**src/rtl/mem_access_ctrl.sv**
```systemverilog
// rtl/mem_access_ctrl.sv - load/store sequencer between the control unit and the byte-addressed RAM
module mem_access_ctrl #(
    parameter int TIMEOUT = 16
) (
    input  logic        Clk,
    input  logic        Reset,
    input  logic        Start,
    input  logic [5:0]  Op,
    input  logic [31:0] Addr,
    input  logic [31:0] WrData,
    input  logic [31:0] WrData2,
    output logic        Busy,
    output logic        Done,
    output logic        Error,
    output logic [31:0] RdData,
    output logic [31:0] RdData2,
    output logic        Mem_Enable,
    output logic [5:0]  Mem_OpCode,
    output logic [6:0]  Mem_Address,
    output logic [31:0] Mem_DataIn,
    input  logic [31:0] Mem_DataOut,
    input  logic        Mem_MFC
);

    localparam logic [5:0] OP_LD   = 6'b000000;
    localparam logic [5:0] OP_LDUB = 6'b000001;
    localparam logic [5:0] OP_LDUH = 6'b000010;
    localparam logic [5:0] OP_LDD  = 6'b000011;
    localparam logic [5:0] OP_ST   = 6'b000100;
    localparam logic [5:0] OP_STB  = 6'b000101;
    localparam logic [5:0] OP_STH  = 6'b000110;
    localparam logic [5:0] OP_STD  = 6'b000111;
    localparam logic [5:0] OP_LDSB = 6'b001001;
    localparam logic [5:0] OP_LDSH = 6'b001010;
    localparam logic [5:0] OP_SWAP = 6'b001111;

    // The counter only has to reach TIMEOUT-1: the abort fires on the edge that would make it TIMEOUT.
    localparam int             CNT_W    = $clog2(TIMEOUT);
    localparam logic [CNT_W-1:0] CNT_LAST = CNT_W'(TIMEOUT - 1);

    typedef enum logic [2:0] {
        S_IDLE,
        S_ACC1,
        S_GAP,
        S_ACC2,
        S_DONE
    } state_t;

    state_t            state, state_nxt;
    logic [CNT_W-1:0]  cnt, cnt_nxt;
    logic [5:0]        op_q, op_nxt;
    logic [6:0]        addr_q, addr_nxt;
    logic [31:0]       wdata_q, wdata_nxt;
    logic [31:0]       wdata2_q, wdata2_nxt;
    logic              busy_nxt, done_nxt, error_nxt;
    logic [31:0]       rd_nxt, rd2_nxt;
    logic              en_nxt;
    logic [5:0]        opc_nxt;
    logic [6:0]        maddr_nxt;
    logic [31:0]       din_nxt;
    logic              req_bad;
    logic              mfc_seen;

    function automatic logic op_legal(input logic [5:0] op);
        case (op)
            OP_LD, OP_LDUB, OP_LDUH, OP_LDD, OP_ST, OP_STB,
            OP_STH, OP_STD, OP_LDSB, OP_LDSH, OP_SWAP: op_legal = 1'b1;
            default:                                   op_legal = 1'b0;
        endcase
    endfunction

    function automatic logic op_aligned(input logic [5:0] op, input logic [2:0] a);
        case (op)
            OP_LD, OP_ST, OP_SWAP:   op_aligned = (a[1:0] == 2'b00);
            OP_LDUH, OP_LDSH, OP_STH: op_aligned = ~a[0];
            OP_LDD, OP_STD:          op_aligned = (a == 3'b000);
            default:                 op_aligned = 1'b1;
        endcase
    endfunction

    function automatic logic two_phase(input logic [5:0] op);
        two_phase = (op == OP_LDD) || (op == OP_STD) || (op == OP_SWAP);
    endfunction

    // Phase-1 accesses whose returned word belongs in RdData (SWAP returns the old word).
    function automatic logic loads_p1(input logic [5:0] op);
        case (op)
            OP_LD, OP_LDUB, OP_LDUH, OP_LDSB, OP_LDSH, OP_LDD, OP_SWAP: loads_p1 = 1'b1;
            default:                                                   loads_p1 = 1'b0;
        endcase
    endfunction

    // Multi-access ops are broken into plain word accesses; everything else passes through.
    function automatic logic [5:0] p1_opcode(input logic [5:0] op);
        case (op)
            OP_LDD, OP_SWAP: p1_opcode = OP_LD;
            OP_STD:          p1_opcode = OP_ST;
            default:         p1_opcode = op;
        endcase
    endfunction

    // Request screening is done on the raw inputs in the cycle Start is accepted.
    always_comb begin
        req_bad = !op_legal(Op) || (Addr[31:7] != 25'd0) || !op_aligned(Op, Addr[2:0]);
    end

    // Next-state and next-register values; every output is registered from these.
    always_comb begin
        state_nxt  = state;
        cnt_nxt    = cnt;
        op_nxt     = op_q;
        addr_nxt   = addr_q;
        wdata_nxt  = wdata_q;
        wdata2_nxt = wdata2_q;
        busy_nxt   = Busy;
        done_nxt   = 1'b0;
        error_nxt  = Error;
        rd_nxt     = RdData;
        rd2_nxt    = RdData2;
        en_nxt     = Mem_Enable;
        opc_nxt    = Mem_OpCode;
        maddr_nxt  = Mem_Address;
        din_nxt    = Mem_DataIn;
        // MFC in the first cycle of a phase may be left over from the previous access.
        mfc_seen   = Mem_MFC && (cnt != '0);

        case (state)
            S_IDLE: begin
                if (Start) begin
                    op_nxt     = Op;
                    addr_nxt   = Addr[6:0];
                    wdata_nxt  = WrData;
                    wdata2_nxt = WrData2;
                    busy_nxt   = 1'b1;
                    if (req_bad) begin
                        error_nxt = 1'b1;
                        done_nxt  = 1'b1;
                        state_nxt = S_DONE;
                    end else begin
                        error_nxt = 1'b0;
                        en_nxt    = 1'b1;
                        opc_nxt   = p1_opcode(Op);
                        maddr_nxt = Addr[6:0];
                        din_nxt   = WrData;
                        cnt_nxt   = '0;
                        state_nxt = S_ACC1;
                    end
                end
            end

            S_ACC1, S_ACC2: begin
                if (mfc_seen) begin
                    en_nxt = 1'b0;
                    if (state == S_ACC1) begin
                        if (loads_p1(op_q)) begin
                            rd_nxt = Mem_DataOut;
                        end
                    end else if (op_q == OP_LDD) begin
                        rd2_nxt = Mem_DataOut;
                    end
                    if ((state == S_ACC1) && two_phase(op_q)) begin
                        state_nxt = S_GAP;
                    end else begin
                        done_nxt  = 1'b1;
                        state_nxt = S_DONE;
                    end
                end else if (cnt == CNT_LAST) begin
                    en_nxt    = 1'b0;
                    error_nxt = 1'b1;
                    done_nxt  = 1'b1;
                    state_nxt = S_DONE;
                end else begin
                    cnt_nxt = cnt + CNT_W'(1);
                end
            end

            // One low-Enable cycle so the RAM sees a fresh Enable edge for the second access.
            S_GAP: begin
                en_nxt    = 1'b1;
                opc_nxt   = (op_q == OP_LDD) ? OP_LD : OP_ST;
                maddr_nxt = (op_q == OP_SWAP) ? addr_q : addr_q + 7'd4;
                din_nxt   = (op_q == OP_STD) ? wdata2_q : wdata_q;
                cnt_nxt   = '0;
                state_nxt = S_ACC2;
            end

            S_DONE: begin
                busy_nxt  = 1'b0;
                state_nxt = S_IDLE;
            end

            default: begin
                state_nxt = S_IDLE;
            end
        endcase
    end

    // State and output registers with synchronous reset.
    always_ff @(posedge Clk) begin
        if (Reset) begin
            state       <= S_IDLE;
            cnt         <= '0;
            op_q        <= 6'd0;
            addr_q      <= 7'd0;
            wdata_q     <= 32'd0;
            wdata2_q    <= 32'd0;
            Busy        <= 1'b0;
            Done        <= 1'b0;
            Error       <= 1'b0;
            RdData      <= 32'd0;
            RdData2     <= 32'd0;
            Mem_Enable  <= 1'b0;
            Mem_OpCode  <= 6'd0;
            Mem_Address <= 7'd0;
            Mem_DataIn  <= 32'd0;
        end else begin
            state       <= state_nxt;
            cnt         <= cnt_nxt;
            op_q        <= op_nxt;
            addr_q      <= addr_nxt;
            wdata_q     <= wdata_nxt;
            wdata2_q    <= wdata2_nxt;
            Busy        <= busy_nxt;
            Done        <= done_nxt;
            Error       <= error_nxt;
            RdData      <= rd_nxt;
            RdData2     <= rd2_nxt;
            Mem_Enable  <= en_nxt;
            Mem_OpCode  <= opc_nxt;
            Mem_Address <= maddr_nxt;
            Mem_DataIn  <= din_nxt;
        end
    end

endmodule

```
**config.mk**
```make
export PLATFORM = ihp-sg13g2
export DESIGN_NAME = mem_access_ctrl
export DESIGN_NICKNAME = d
export VERILOG_FILES = /design/src/rtl/mem_access_ctrl.sv
export SDC_FILE = /design/constraint.sdc
export NUM_CORES = 1
export LEC_CHECK = 0
export BUFFER_PORTS_ARGS = -buffer_cell sg13g2_buf_2
export CORE_MARGIN = 22
export CORE_UTILIZATION = 33
export DETAILED_ROUTE_END_ITERATION = 8
export GPL_TIMING_DRIVEN = 1
export HOLD_SLACK_MARGIN = 0.15
export PLACE_DENSITY = 0.56
export SETUP_SLACK_MARGIN = 0.1
export SYNTH_ARGS = -nofsm -noshare
export SYNTH_HDL_FRONTEND = slang
export SYNTH_SLANG_ARGS = --single-unit
```
**constraint.sdc**
```tcl
create_clock -name Clk -period 2.23 [get_ports Clk]
set_input_delay 0.446 -clock Clk [delete_from_list [all_inputs] [get_ports Clk]]
set_output_delay 0.446 -clock Clk [all_outputs]
set_load 0.1 [all_outputs]
```
Word level (Yosys, flattened, before mapping). Memory sizes are Yosys's and may differ from the RTL's. Cells that the tools add are included.

$add $sub $neg: 2. Equal/unequal tests: 25. Muxes and demuxes: 47. Bitwise logic cells: 2. Reductions and logical operators: 35.

Operators with widths (count): 2-to-1 mux 32 bit (3); case mux 32 bit (2 select lines) (1); == test 6 x 4 -> 1 bit (second input constant) (5); nonzero test 25 bit (1); == test 6 x 2 -> 1 bit (second input constant) (4); == test 6 x 3 -> 1 bit (second input constant) (4); case mux 6 bit (2 select lines) (2); 2-to-1 mux 7 bit (3); 2-to-1 mux 1 bit (18); 2-to-1 mux 3 bit (6); 2-to-1 mux 4 bit (4); AND reduction 4 bit (4); case mux 7 bit (2 select lines) (1); zero test 6 bit (2); 2-to-1 mux 6 bit (2); case mux 4 bit (3 select lines) (1); != test 2 bit (second input constant) (5); case mux 3 bit (3 select lines) (1); adder 7 x 3 -> 7 bit (second input constant) (1); OR reduction 7 bit (1); == test 3 x 2 -> 1 bit (second input constant) (2); == test 6 x 1 -> 1 bit (second input constant) (1); zero test 3 bit (2); case mux 1 bit (2 select lines) (3); other kinds (19) (34).

Register bits after elaboration: 197. ROM bits: 16. Input bits: 138. Output and inout port bits: 113. Memories: 1.

Memory list: (no name shown) (depth 16, width 1, read ports 1, clocked after memory_dff 0, write ports 0, RTL line 65) `case (op)`.

Logic depth before layout (Yosys ltp). Gate-level depths: netlist (run 1).

Word-level depth: 8. Depth in mapped cells: 10.

Worst setup path before layout (run 1). No wires, ideal clock.

Kind: input -> register. Start: in Op[2]. End: reg Mem_OpCode[0]. Arrival time: 1421 ps. Setup slack: 680 ps. Cell stages on the path: 10. Path through: buf_8 > nand2b_1 > a21o_1 > a221oi_1 > or4_1 > a21o_2 > buf_8 > buf_16 > nand3_1 > o21ai_1.

Word-level cells in the longest chain between the ends: 7. Elaborated cells between the ends (all ways): 25. Those cells by class: eq/ne: 8; mux: 6; reduce/logical: 10; memory: 1.

Ends and longest elaborated chain: from (decl) (RTL line 8) `input logic [5:0] Op,`; memory (16 x 1 bit), or another cell as far along; 2-to-1 mux 1 bit, or another cell as far along (RTL line 65); zero test 1 bit or case mux 1 bit (3 select lines) (tied branches) (RTL line 104, 73); logical OR 1 bit or zero test 1 bit (tied branches) (RTL line 104) `req_bad = !op_legal(Op) || (Addr[31:7] != 25'd0) || !op_aligned(Op, Addr[2:0]);`; logical OR 1 bit (RTL line 104); != test 2 bit (no line); AND reduction 3 bit (no line); to (signal assigned) (RTL line 229) `Mem_OpCode <= opc_nxt;`; to (decl) (RTL line 18) `output logic [5:0] Mem_OpCode,`.

Several ways; a longest one is shown, not always the timed one. The select of a mux whose other input is x is not followed. A chain may end at the register's enable or synchronous reset.

Worst setup path in the final report (run 1).
Start: reg state[0]. End: reg Mem_DataIn[23].

Word-level cells in the longest chain between the ends: 3. Elaborated cells between the ends (all ways): 7. Those cells by class: eq/ne: 3; mux: 1; reduce/logical: 3.

Ends and longest elaborated chain: from (decl) (RTL line 49) `state_t state, state_nxt;`; from (signal assigned) (RTL line 217) `state <= state_nxt;`; == test 3 x 2 -> 1 bit or zero test 3 bit (tied branches) (RTL line 127) `case (state)`; nonzero test 2 bit (no line) or != test 2 bit (tied branches); AND reduction 3 bit (no line); to (signal assigned) (RTL line 231) `Mem_DataIn <= din_nxt;`; to (decl) (RTL line 20) `output logic [31:0] Mem_DataIn,`.

Several ways; a longest one is shown, not always the timed one.

==> metrics.yaml, run 1 <==
n_antenna_cell: 0
cts_buffer_depth: 3
hold_path_depth: 3
clk_latency_ns: 0.38
cts_hold_buf: 0
max_cap_violations: 0
dp_hpwl_um: 35200
cts_resized: 0
crit_fanout: 8
drc: 0
crit_type: "reg2reg"
grt_overflow: 0
placedCellCount: 1530
drtAntennaViolNets: 0
ys_seq_area_share_pct: 53.5
fin_ws_ns: 0.469
synth-main-ff-cell: "dfrbpq_1"
regToRegSetupSlack_ns: 0.47
wl_um: 43000
cp-start-kind: "flop"
taps: 0
drv_fanout: 1
core_um2: 53800
port_buffers: 250
hp-class: "in2reg"
yosysWarnings: 1
grtUsageTotal_pct: 7.23
hold_end: "wdata2_q[6]"
cts_setup_buffers: 0
dp_worst_setup_slack_ns: 0.223
grt_max_degree: 17
rows: 61
fp.dieW_um: 278
die-area_um2: 77200
routabilityCongestion: 0.536
syn_avg_cell_area_um2: 17.2
grt_first_pass_wirelength_um: 63700
numCtsBuffers: 49
pin_count: 251
syn_area_um2: 18000
die_h_um: 278
arrival_ns: 2.01
vias: 8274
initial_core_util_pct: 33.5
setup_viol: 0
fillers: 3373
r2r_start: "state[0]"
slew_violations: 0
synth_cells: 1050
postPlaceCellArea_um2: 21600
fin_util_pct: 43.0
rsz0062_at_grt: "no"
clkSinkCount: 197
clock-root-buffer: "buf_8"
p_leak_nw: 2010
drive_gt1_share_pct: 26.3
syn2layout_area_growth_pct: 28.4
required_ns: 2.48
status: "finished with violations"
design_area_um2: 23100
htreeDepth: 5
nNetsFinal: 1719
layout_commonest_cell: "nand2_1"
max_freq_mhz: 568
finalCritPeriodShare_pct: 79.0
synth.area.top_cells: "dfrbpq_1 (54%), nand2_1 (14%), a21oi_1 (8.4%), mux2_2 (3.5%), mux2_1 (3.5%)"
power_per_cell_area_nw_per_um2: 370
end_kind: "flop"
cts_tree: "done"
ir_worst_vdd_uv: 11300
synth_top_area_cell: "dfrbpq_1"
synth.distinct_cells: 39
relSlewSlack_pct: 82.9
routedWlPerCell_um: 27.1
firstDrtPassIters: 6
whs_ns: 0.236
max_slew.worst_pin.slew_ns: 0.428
antenna_found_initial: 0
cts.reportedPaths.clkPinSlew_ns: 0.03
viasPerCell: 5.22
dr.first_iter.drc_count: 330
fin_setup_tns_ns: 0
failed_checks: "max-fanout violations"
final_cell_mix: "nand2_1 (336), buf_2 (261), dfrbpq_1 (197), tiehi (197), a21oi_1 (167)"
period_minus_slack_ns: 1.76
r2r_end: "Mem_DataIn[23]"
power_mw: 8.56
fin_cells: 1584
grt_pass1_vias: 8794
finalHoldViolations: 0
r2r_cells: 8
ys_ff_latch: 197
yosys.area.top_type_share_pct: 53.5
clock_skew_ns: 0.00893
hp-start: "WrData2[6]"
-- critical path, cell delays in order (launching register included) --
cell and delay, ns:
dfrbpq_1 0.21, buf_1 0.15, nor3_1 0.34, buf_1 0.18, buf_2 0.14, buf_1 0.26, mux2_2 0.24, nand2_2 0.04
a21oi_2 0.05
-- flip-flops by register name (all words and copies together), names as in the netlist, 4 cells and up --
| name | cells |
|---|---|
| Mem_Address | 7 |
| Mem_DataIn | 32 |
| Mem_OpCode | 6 |
| RdData | 32 |
| RdData2 | 32 |
| addr_q | 7 |
| cnt | 4 |
| op_q | 6 |
| wdata2_q | 32 |
| wdata_q | 32 |
-- metal layers --
layer | track usage, % | vias to the layer above | wire length (µm)
Metal1 | - | 4504 | -
Metal2 | 18.5 | 3694 | 24100
Metal3 | 11.2 | 76 | 18300
Metal4 | 0 | 0 | 545
Metal5 | 0 | - | 0
-- layout make-up --
| type | instances | area (µm²) | share of cell area (%) |
|---|---|---|---|
| tie | 197 | 1430 | 6.18 |
| sequential | 197 | 9650 | 41.7 |
| clock inverter | 5 | 27.2 | 0.118 |
| inverter | 12 | 65.3 | 0.282 |
| timing repair buffer | 369 | 3210 | 13.9 |
| multi-input combinational | 755 | 7260 | 31.4 |
| clock buffer | 49 | 1500 | 6.50 |
-- power breakdown --
| part | internal [mW] | switching (mW) | total, mW |
|---|---|---|---|
| clock network | 2.14 | 1.11 | 3.25 |
| logic | 0.161 | 0.235 | 0.396 |
| registers | 4.88 | 0.0292 | 4.91 |
-- worst max-delay path by stage --
stage                         from             end  slack [ns]  cells past startpoint
after floorplan              Op[2]   Mem_OpCode[0]        0.68                     10
after global routing      state[0]     wdata2_q[8]        0.35                      8
after global placement       Op[5]   Mem_DataIn[1]        0.25                     10
final                     state[0]  Mem_DataIn[23]        0.47                      8
after CTS                 state[0]  Mem_DataIn[13]        0.48                      7
after detailed placement     Op[5]   Mem_DataIn[1]        0.22                     10
-- cell families after synthesis --
kind of cell           count (synthesis)  share of synthesized area, %
AND/OR/NAND/NOR                      461                          20.4
other                                  1                        0.0402
multiplexers                          67                          7.06
buffers and inverters                 97                          6.19
XOR/XNOR                               7                         0.563
AO/OA/AOI/OAI                        220                          12.2
flip-flops                           197                          53.5
-- Yosys cell counts (4+ instances only) --
cell      instances
buf_2            18
mux2_2           32
mux2_1           35
inv_1            12
nor2_1           18
nor3_1           14
nand2b_1          4
a221oi_1          4
dfrbpq_1        197
nor4_1            8
o21ai_1          15
xnor2_1           5
nand2_1         336
buf_4            11
buf_16            4
nand2_2          31
a21oi_2          30
nor2b_1           5
buf_1            40
a21oi_1         167
buf_8             9
and2_1           12
nand3_1          12
Note: power is estimated with default switching activity, not from simulation.
==> run 2, diff against run 1 <==
==> constraint.sdc (replaced) <==
create_clock -name Clk -period 1.7 [get_ports Clk]
set_input_delay 0.34 -clock Clk [delete_from_list [all_inputs] [get_ports Clk]]
set_output_delay 0.34 -clock Clk [all_outputs]
set_load 0.1 [all_outputs]
==> metrics.yaml, run 2 (synthesis gave the netlist of run 1 again) <==
status: "finished with violations"
failed_checks: "max-fanout violations"
cts_tree: "done"
clkSinkCount: 197  # unchanged
r2r_cells: 9  # +1
wl_metal3_um: 18400  # +0.49%
wl_metal2_um: 24500  # +1.7%
vias: 8737  # +5.6%
grt_overflow: 0  # unchanged
rows: 61  # unchanged
numCtsBuffers: 49  # unchanged
routabilityCongestion: 0.539  # +0.65%
p_leak_nw: 1940  # -3.8%
grt_first_pass_wirelength_um: 66300  # +4.0%
drtAntennaViolNets: 0  # unchanged
drive_gt1_share_pct: 26.4  # +0.16 points
drc: 0  # unchanged
nNetsFinal: 1827  # +6.3%
setup_viol: 0  # unchanged
whs_ns: 0.177  # -0.0595 ns
max_slew.worst_pin.slew_ns: 0.371  # -0.0575 ns
taps: 0  # unchanged
r2r_start: "op_q[5]"
firstDrtPassIters: 4  # -2
max_cap_violations: 0  # unchanged
viasPerCell: 5.16  # -1.1%
wl_um: 43800  # +1.8%
dp_hpwl_um: 35100  # -0.14%
finalCritPeriodShare_pct: 89.1  # +10 points
ir_worst_vdd_uv: 14900  # +32%
power_mw: 11.4  # +33%
power_per_cell_area_nw_per_um2: 452  # +22%
grtUsageTotal_pct: 7.46  # +0.23 points
crit_type: "reg2reg"
period_minus_slack_ns: 1.51  # -0.246 ns
finalHoldViolations: 0  # unchanged
fin_ws_ns: 0.185  # -0.284 ns
clock_skew_ns: 0.00721  # -0.00172 ns
required_ns: 1.95  # -0.53 ns
slew_violations: 0  # unchanged
n_antenna_cell: 0  # unchanged
crit_fanout: 8  # unchanged
dr.first_iter.drc_count: 310  # -6.1%
fillers: 3221  # -4.5%
antenna_found_initial: 0  # unchanged
syn2layout_area_growth_pct: 39.7
clock-root-buffer: "buf_8"
initial_core_util_pct: 33.5  # unchanged
cp-start-kind: "flop"
rsz0062_at_grt: "yes"
die_h_um: 278  # unchanged
arrival_ns: 1.76  # -0.25 ns
drv_fanout: 1  # unchanged
cts.reportedPaths.clkPinSlew_ns: 0.03  # about the same
dp_worst_setup_slack_ns: -0.0403  # -0.264 ns
dr_wl_metal4_um: 799  # +47%
end_kind: "flop"
hp-class: "in2reg"
htreeDepth: 5  # unchanged
layout_commonest_cell: "nand2_1"
regToRegSetupSlack_ns: 0.19  # -0.28 ns
r2r_end: "Mem_DataIn[27]"
cts_buffer_depth: 3  # unchanged
fp.dieW_um: 278  # unchanged
grt_pass1_vias: 9511  # +8.2%
port_buffers: 250  # unchanged
final_cell_mix: "nand2_1 (336), buf_2 (269), dfrbpq_1 (197), tiehi (197), a21oi_1 (167)"
grt_max_degree: 17  # unchanged
core_um2: 53800  # unchanged
hold_path_depth: 2  # -1
routedWlPerCell_um: 25.9  # -4.7%
hp-start: "Reset"
hold_end: "RdData[16]"
clk_latency_ns: 0.38  # about the same
max_freq_mhz: 660  # +16%
die-area_um2: 77200  # unchanged
pin_count: 251  # unchanged
relSlewSlack_pct: 85.2  # +2.3 points
run 2: cell types whose count changed in the layout (fill, tap and decap cells not counted), moves of 4 or more:
cell,change
buf_2,+8
buf_4,+4
buf_8,+16
dlygate4sd3_1,+100
buf_1,-21
run 2: report_power, final:
part	internal, mW	total, mW	switching, mW
combinational	0.345	0.676	0.331
clock	2.80	4.27	1.46
sequential	6.40	6.44	0.0386
total	9.55	11.4	1.83
run 2: worst max path at each step:
| stage | startpoint | endpoint | slack, ns | depth (start not counted) |
|---|---|---|---|---|
| after detailed placement | Addr[7] | Mem_DataIn[1] | -0.04 | 10 |
| after floorplan | Op[2] | Mem_OpCode[0] | 0.26 | 10 |
| after CTS | op_q[5] | RdData2[20] | 0.15 | 8 |
| after global routing | op_q[5] | Mem_DataIn[1] | 0.08 | 9 |
| final | op_q[5] | Mem_DataIn[27] | 0.19 | 9 |
| after global placement | Addr[7] | Mem_Address[4] | 0.02 | 10 |
run 2: area by class of cell:
cell class / instances / area [µm²] / area share, %
clock inverter: 5 / 27.2 / 0.108
sequential: 197 / 9650 / 38.3
clock buffer: 49 / 1500 / 5.97
tie: 197 / 1430 / 5.68
inverter: 12 / 65.3 / 0.259
timing repair buffer: 477 / 5250 / 20.8
multi-input combinational: 755 / 7270 / 28.8
run 2: worst max-delay path, stage by stage, from the launching register on:
cell and delay (ns):
dfrbpq_1 0.18, nor2_2 0.11, nand3_1 0.20, nor3_2 0.14
buf_8 0.12, buf_1 0.19, mux2_1 0.20, mux2_2 0.14
nand2_2 0.04, a21oi_2 0.05
run 2: what timing repair did:
item / 4_1_cts / 5_1_grt
hold buffers: 99 / 1
setup buffers: 0 / 0
gates resized for setup: 0 / 2
setup endpoints to repair: 0 / 49
hold endpoints to repair: 130 / 1
run 2: per-layer routing:
layer | share of wire (%) | up-vias | GRT usage [%]
Metal3 | 42 | 87 | 11.6
Metal2 | 56 | 3917 | 18.9
Metal5 | 0 | - | 0
Metal4 | 1.8 | 0 | 0.123
Metal1 | - | 4733 | -
run 2: per-stage QoR:
stage          TNS, ns  util [%]  instance area, µm²  instances
6_report             0      46.8               25200       1692
5_1_grt              0      46.8               25200       1692
4_1_cts              0      46.8               25200       1691
3_5_place_dp    -0.311      40.9               22000       1538
3_3_place_gp         0      40.9               22000       1538
2_1_floorplan        0         -               19500       1246
==> run 3, diff against run 2 <==
--- a/config.mk
+++ b/config.mk
@@ -6,8 +6,10 @@
 export NUM_CORES = 1
 export LEC_CHECK = 0
 export BUFFER_PORTS_ARGS = -buffer_cell sg13g2_buf_2
+export CAP_MARGIN = 20
 export CORE_MARGIN = 22
 export CORE_UTILIZATION = 33
+export CTS_BUF_LIST = sg13g2_buf_16
 export DETAILED_ROUTE_END_ITERATION = 8
 export GPL_TIMING_DRIVEN = 1
 export HOLD_SLACK_MARGIN = 0.15
==> metrics.yaml, run 3 (synthesis gave the netlist of run 1 again) <==
n_antenna_cell: 0  # unchanged
slew_violations: 0  # unchanged
port_buffers: 250  # unchanged
drive_gt1_share_pct: 28.1  # +1.7 points
cts_tree: "done"
relSlewSlack_pct: 85.1  # -0.096 points
cts_setup_buffers: 0  # unchanged
worst_path_largest_cell_delay_ns: 0.22  # +0.02 ns
grt_pass1_vias: 9020  # -5.2%
crit_fanout: 8  # unchanged
drtAntennaViolNets: 0  # unchanged
taps: 0  # unchanged
cts_hold_buf: 0  # -100%
regToRegSetupSlack_ns: 0.19  # about the same
rows: 61  # unchanged
final_cell_mix: "nand2_1 (336), buf_2 (269), dfrbpq_1 (197), tiehi (197), a21oi_1 (167)"
cts.reportedPaths.clkPinSlew_ns: 0.02  # about the same
design_area_um2: 24300  # -3.6%
dp_hpwl_um: 35100  # unchanged
cts_resized: 0  # unchanged
dr.first_iter.drc_count: 295  # -4.8%
nNetsFinal: 1727  # -5.5%
wl_um: 42800  # -2.1%
viasPerCell: 5.19  # +0.42%
finalCritPeriodShare_pct: 88.9  # -0.17 points
drv_fanout: 1  # unchanged
arrival_ns: 1.68  # -0.08 ns
rsz0062_at_grt: "yes"
clk_latency_ns: 0.29  # -0.09 ns
clkSinkCount: 197  # unchanged
setup_viol: 0  # unchanged
placedCellCount: 1538  # unchanged
critPathSlowestCell: "mux2_2"
fin_util_pct: 45.1  # -1.7 points
max_cap_violations: 0  # unchanged
grt_overflow: 0  # unchanged
cp-start-kind: "flop"
numCtsBuffers: 49  # unchanged
die_h_um: 278  # unchanged
layout_commonest_cell: "nand2_1"
syn2layout_area_growth_pct: 34.6
htreeDepth: 5  # unchanged
max_freq_mhz: 661  # +0.19%
drc: 0  # unchanged
crit_type: "reg2reg"
period_minus_slack_ns: 1.51  # -0.00283 ns
hp-class: "in2reg"
clock_skew_ns: 0.00435  # -0.00286 ns
power_per_cell_area_nw_per_um2: 530  # +17%
whs_ns: 0.222  # +0.0454 ns
grtUsageTotal_pct: 7.26  # -0.20 points
antenna_found_initial: 0  # unchanged
fin_cells: 1592  # -5.9%
cts_buffer_depth: 3  # unchanged
pin_count: 251  # unchanged
routedWlPerCell_um: 26.9  # +4.1%
routabilityCongestion: 0.539  # unchanged
cp_cell_sequence: "nor2_2, nand3_1, nor3_2, buf_8, buf_1, mux2_2, mux2_1, nand2_1, a21oi_1"
end_kind: "flop"
required_ns: 1.87  # -0.08 ns
ir_worst_vdd_uv: 27100  # +81%
initial_core_util_pct: 33.5  # unchanged
grt_first_pass_wirelength_um: 64200  # -3.1%
p_leak_nw: 1990  # +2.7%
core_um2: 53800  # unchanged
vias: 8255  # -5.5%
firstDrtPassIters: 4  # unchanged
die-area_um2: 77200  # unchanged
status: "finished with violations"
fp.dieW_um: 278  # unchanged
finalHoldViolations: 0  # unchanged
grt_max_degree: 17  # unchanged
failed_checks: "max-fanout violations"
max_slew.worst_pin.slew_ns: 0.373  # +0.00240 ns
clock-root-buffer: "buf_16"
postPlaceCellArea_um2: 22000  # unchanged
[run 3: through the flow]
step | power, mW | setup slack (ns) | setup TNS, ns
2_1_floorplan | 6.79 | 0.256 | 0
3_3_place_gp | 7.02 | 0.0166 | 0
3_5_place_dp | 7.02 | -0.0403 | -0.311
4_1_cts | 12.9 | 0.154 | 0
5_1_grt | 13.2 | 0.0871 | 0
6_report | 12.9 | 0.188 | 0
[run 3: area by class of cell]
cell class,count,area [µm²]
multi-input cells,755,7270
flip-flops and latches,197,9650
inverters,12,65.3
tie cells,197,1430
repair buffers,377,3610
clock inverters,5,27.2
clock buffers,49,2220
fillers,3245,29500
[run 3: final timing paths]
check,cells after the start,from,to
setup / recovery,9,op_q[5],Mem_DataIn[1]
hold / removal,3,WrData2[21],wdata2_q[21]
setup reg to reg,9,op_q[5],Mem_DataIn[1]
hold reg to reg,1,Mem_OpCode[5],Mem_OpCode[5]
[run 3: layer usage]
layer   vias up  global-route usage [%]  wire length (µm)
Metal1     4528                       -                 -
Metal2     3666                    18.2             24000
Metal3       61                    11.4             18300
Metal4        0                  0.0952               590
Metal5        -                       0                 0
[run 3: power breakdown]
part           total, mW  switching [mW]  internal, mW
sequential          6.45          0.0384          6.41
combinational      0.531           0.309         0.222
clock               5.89            1.71          4.18
total               12.9            2.05          10.8
[run 3: worst max-delay path: cells and delay by family, from the launching register on]
kind | cells | cell delay, ns
DFF | 1 | 0.18
muxes | 2 | 0.34
AOI/OAI and AO/OA | 1 | 0.06
buffers and inverters | 2 | 0.30
and+or+nand+nor | 4 | 0.50
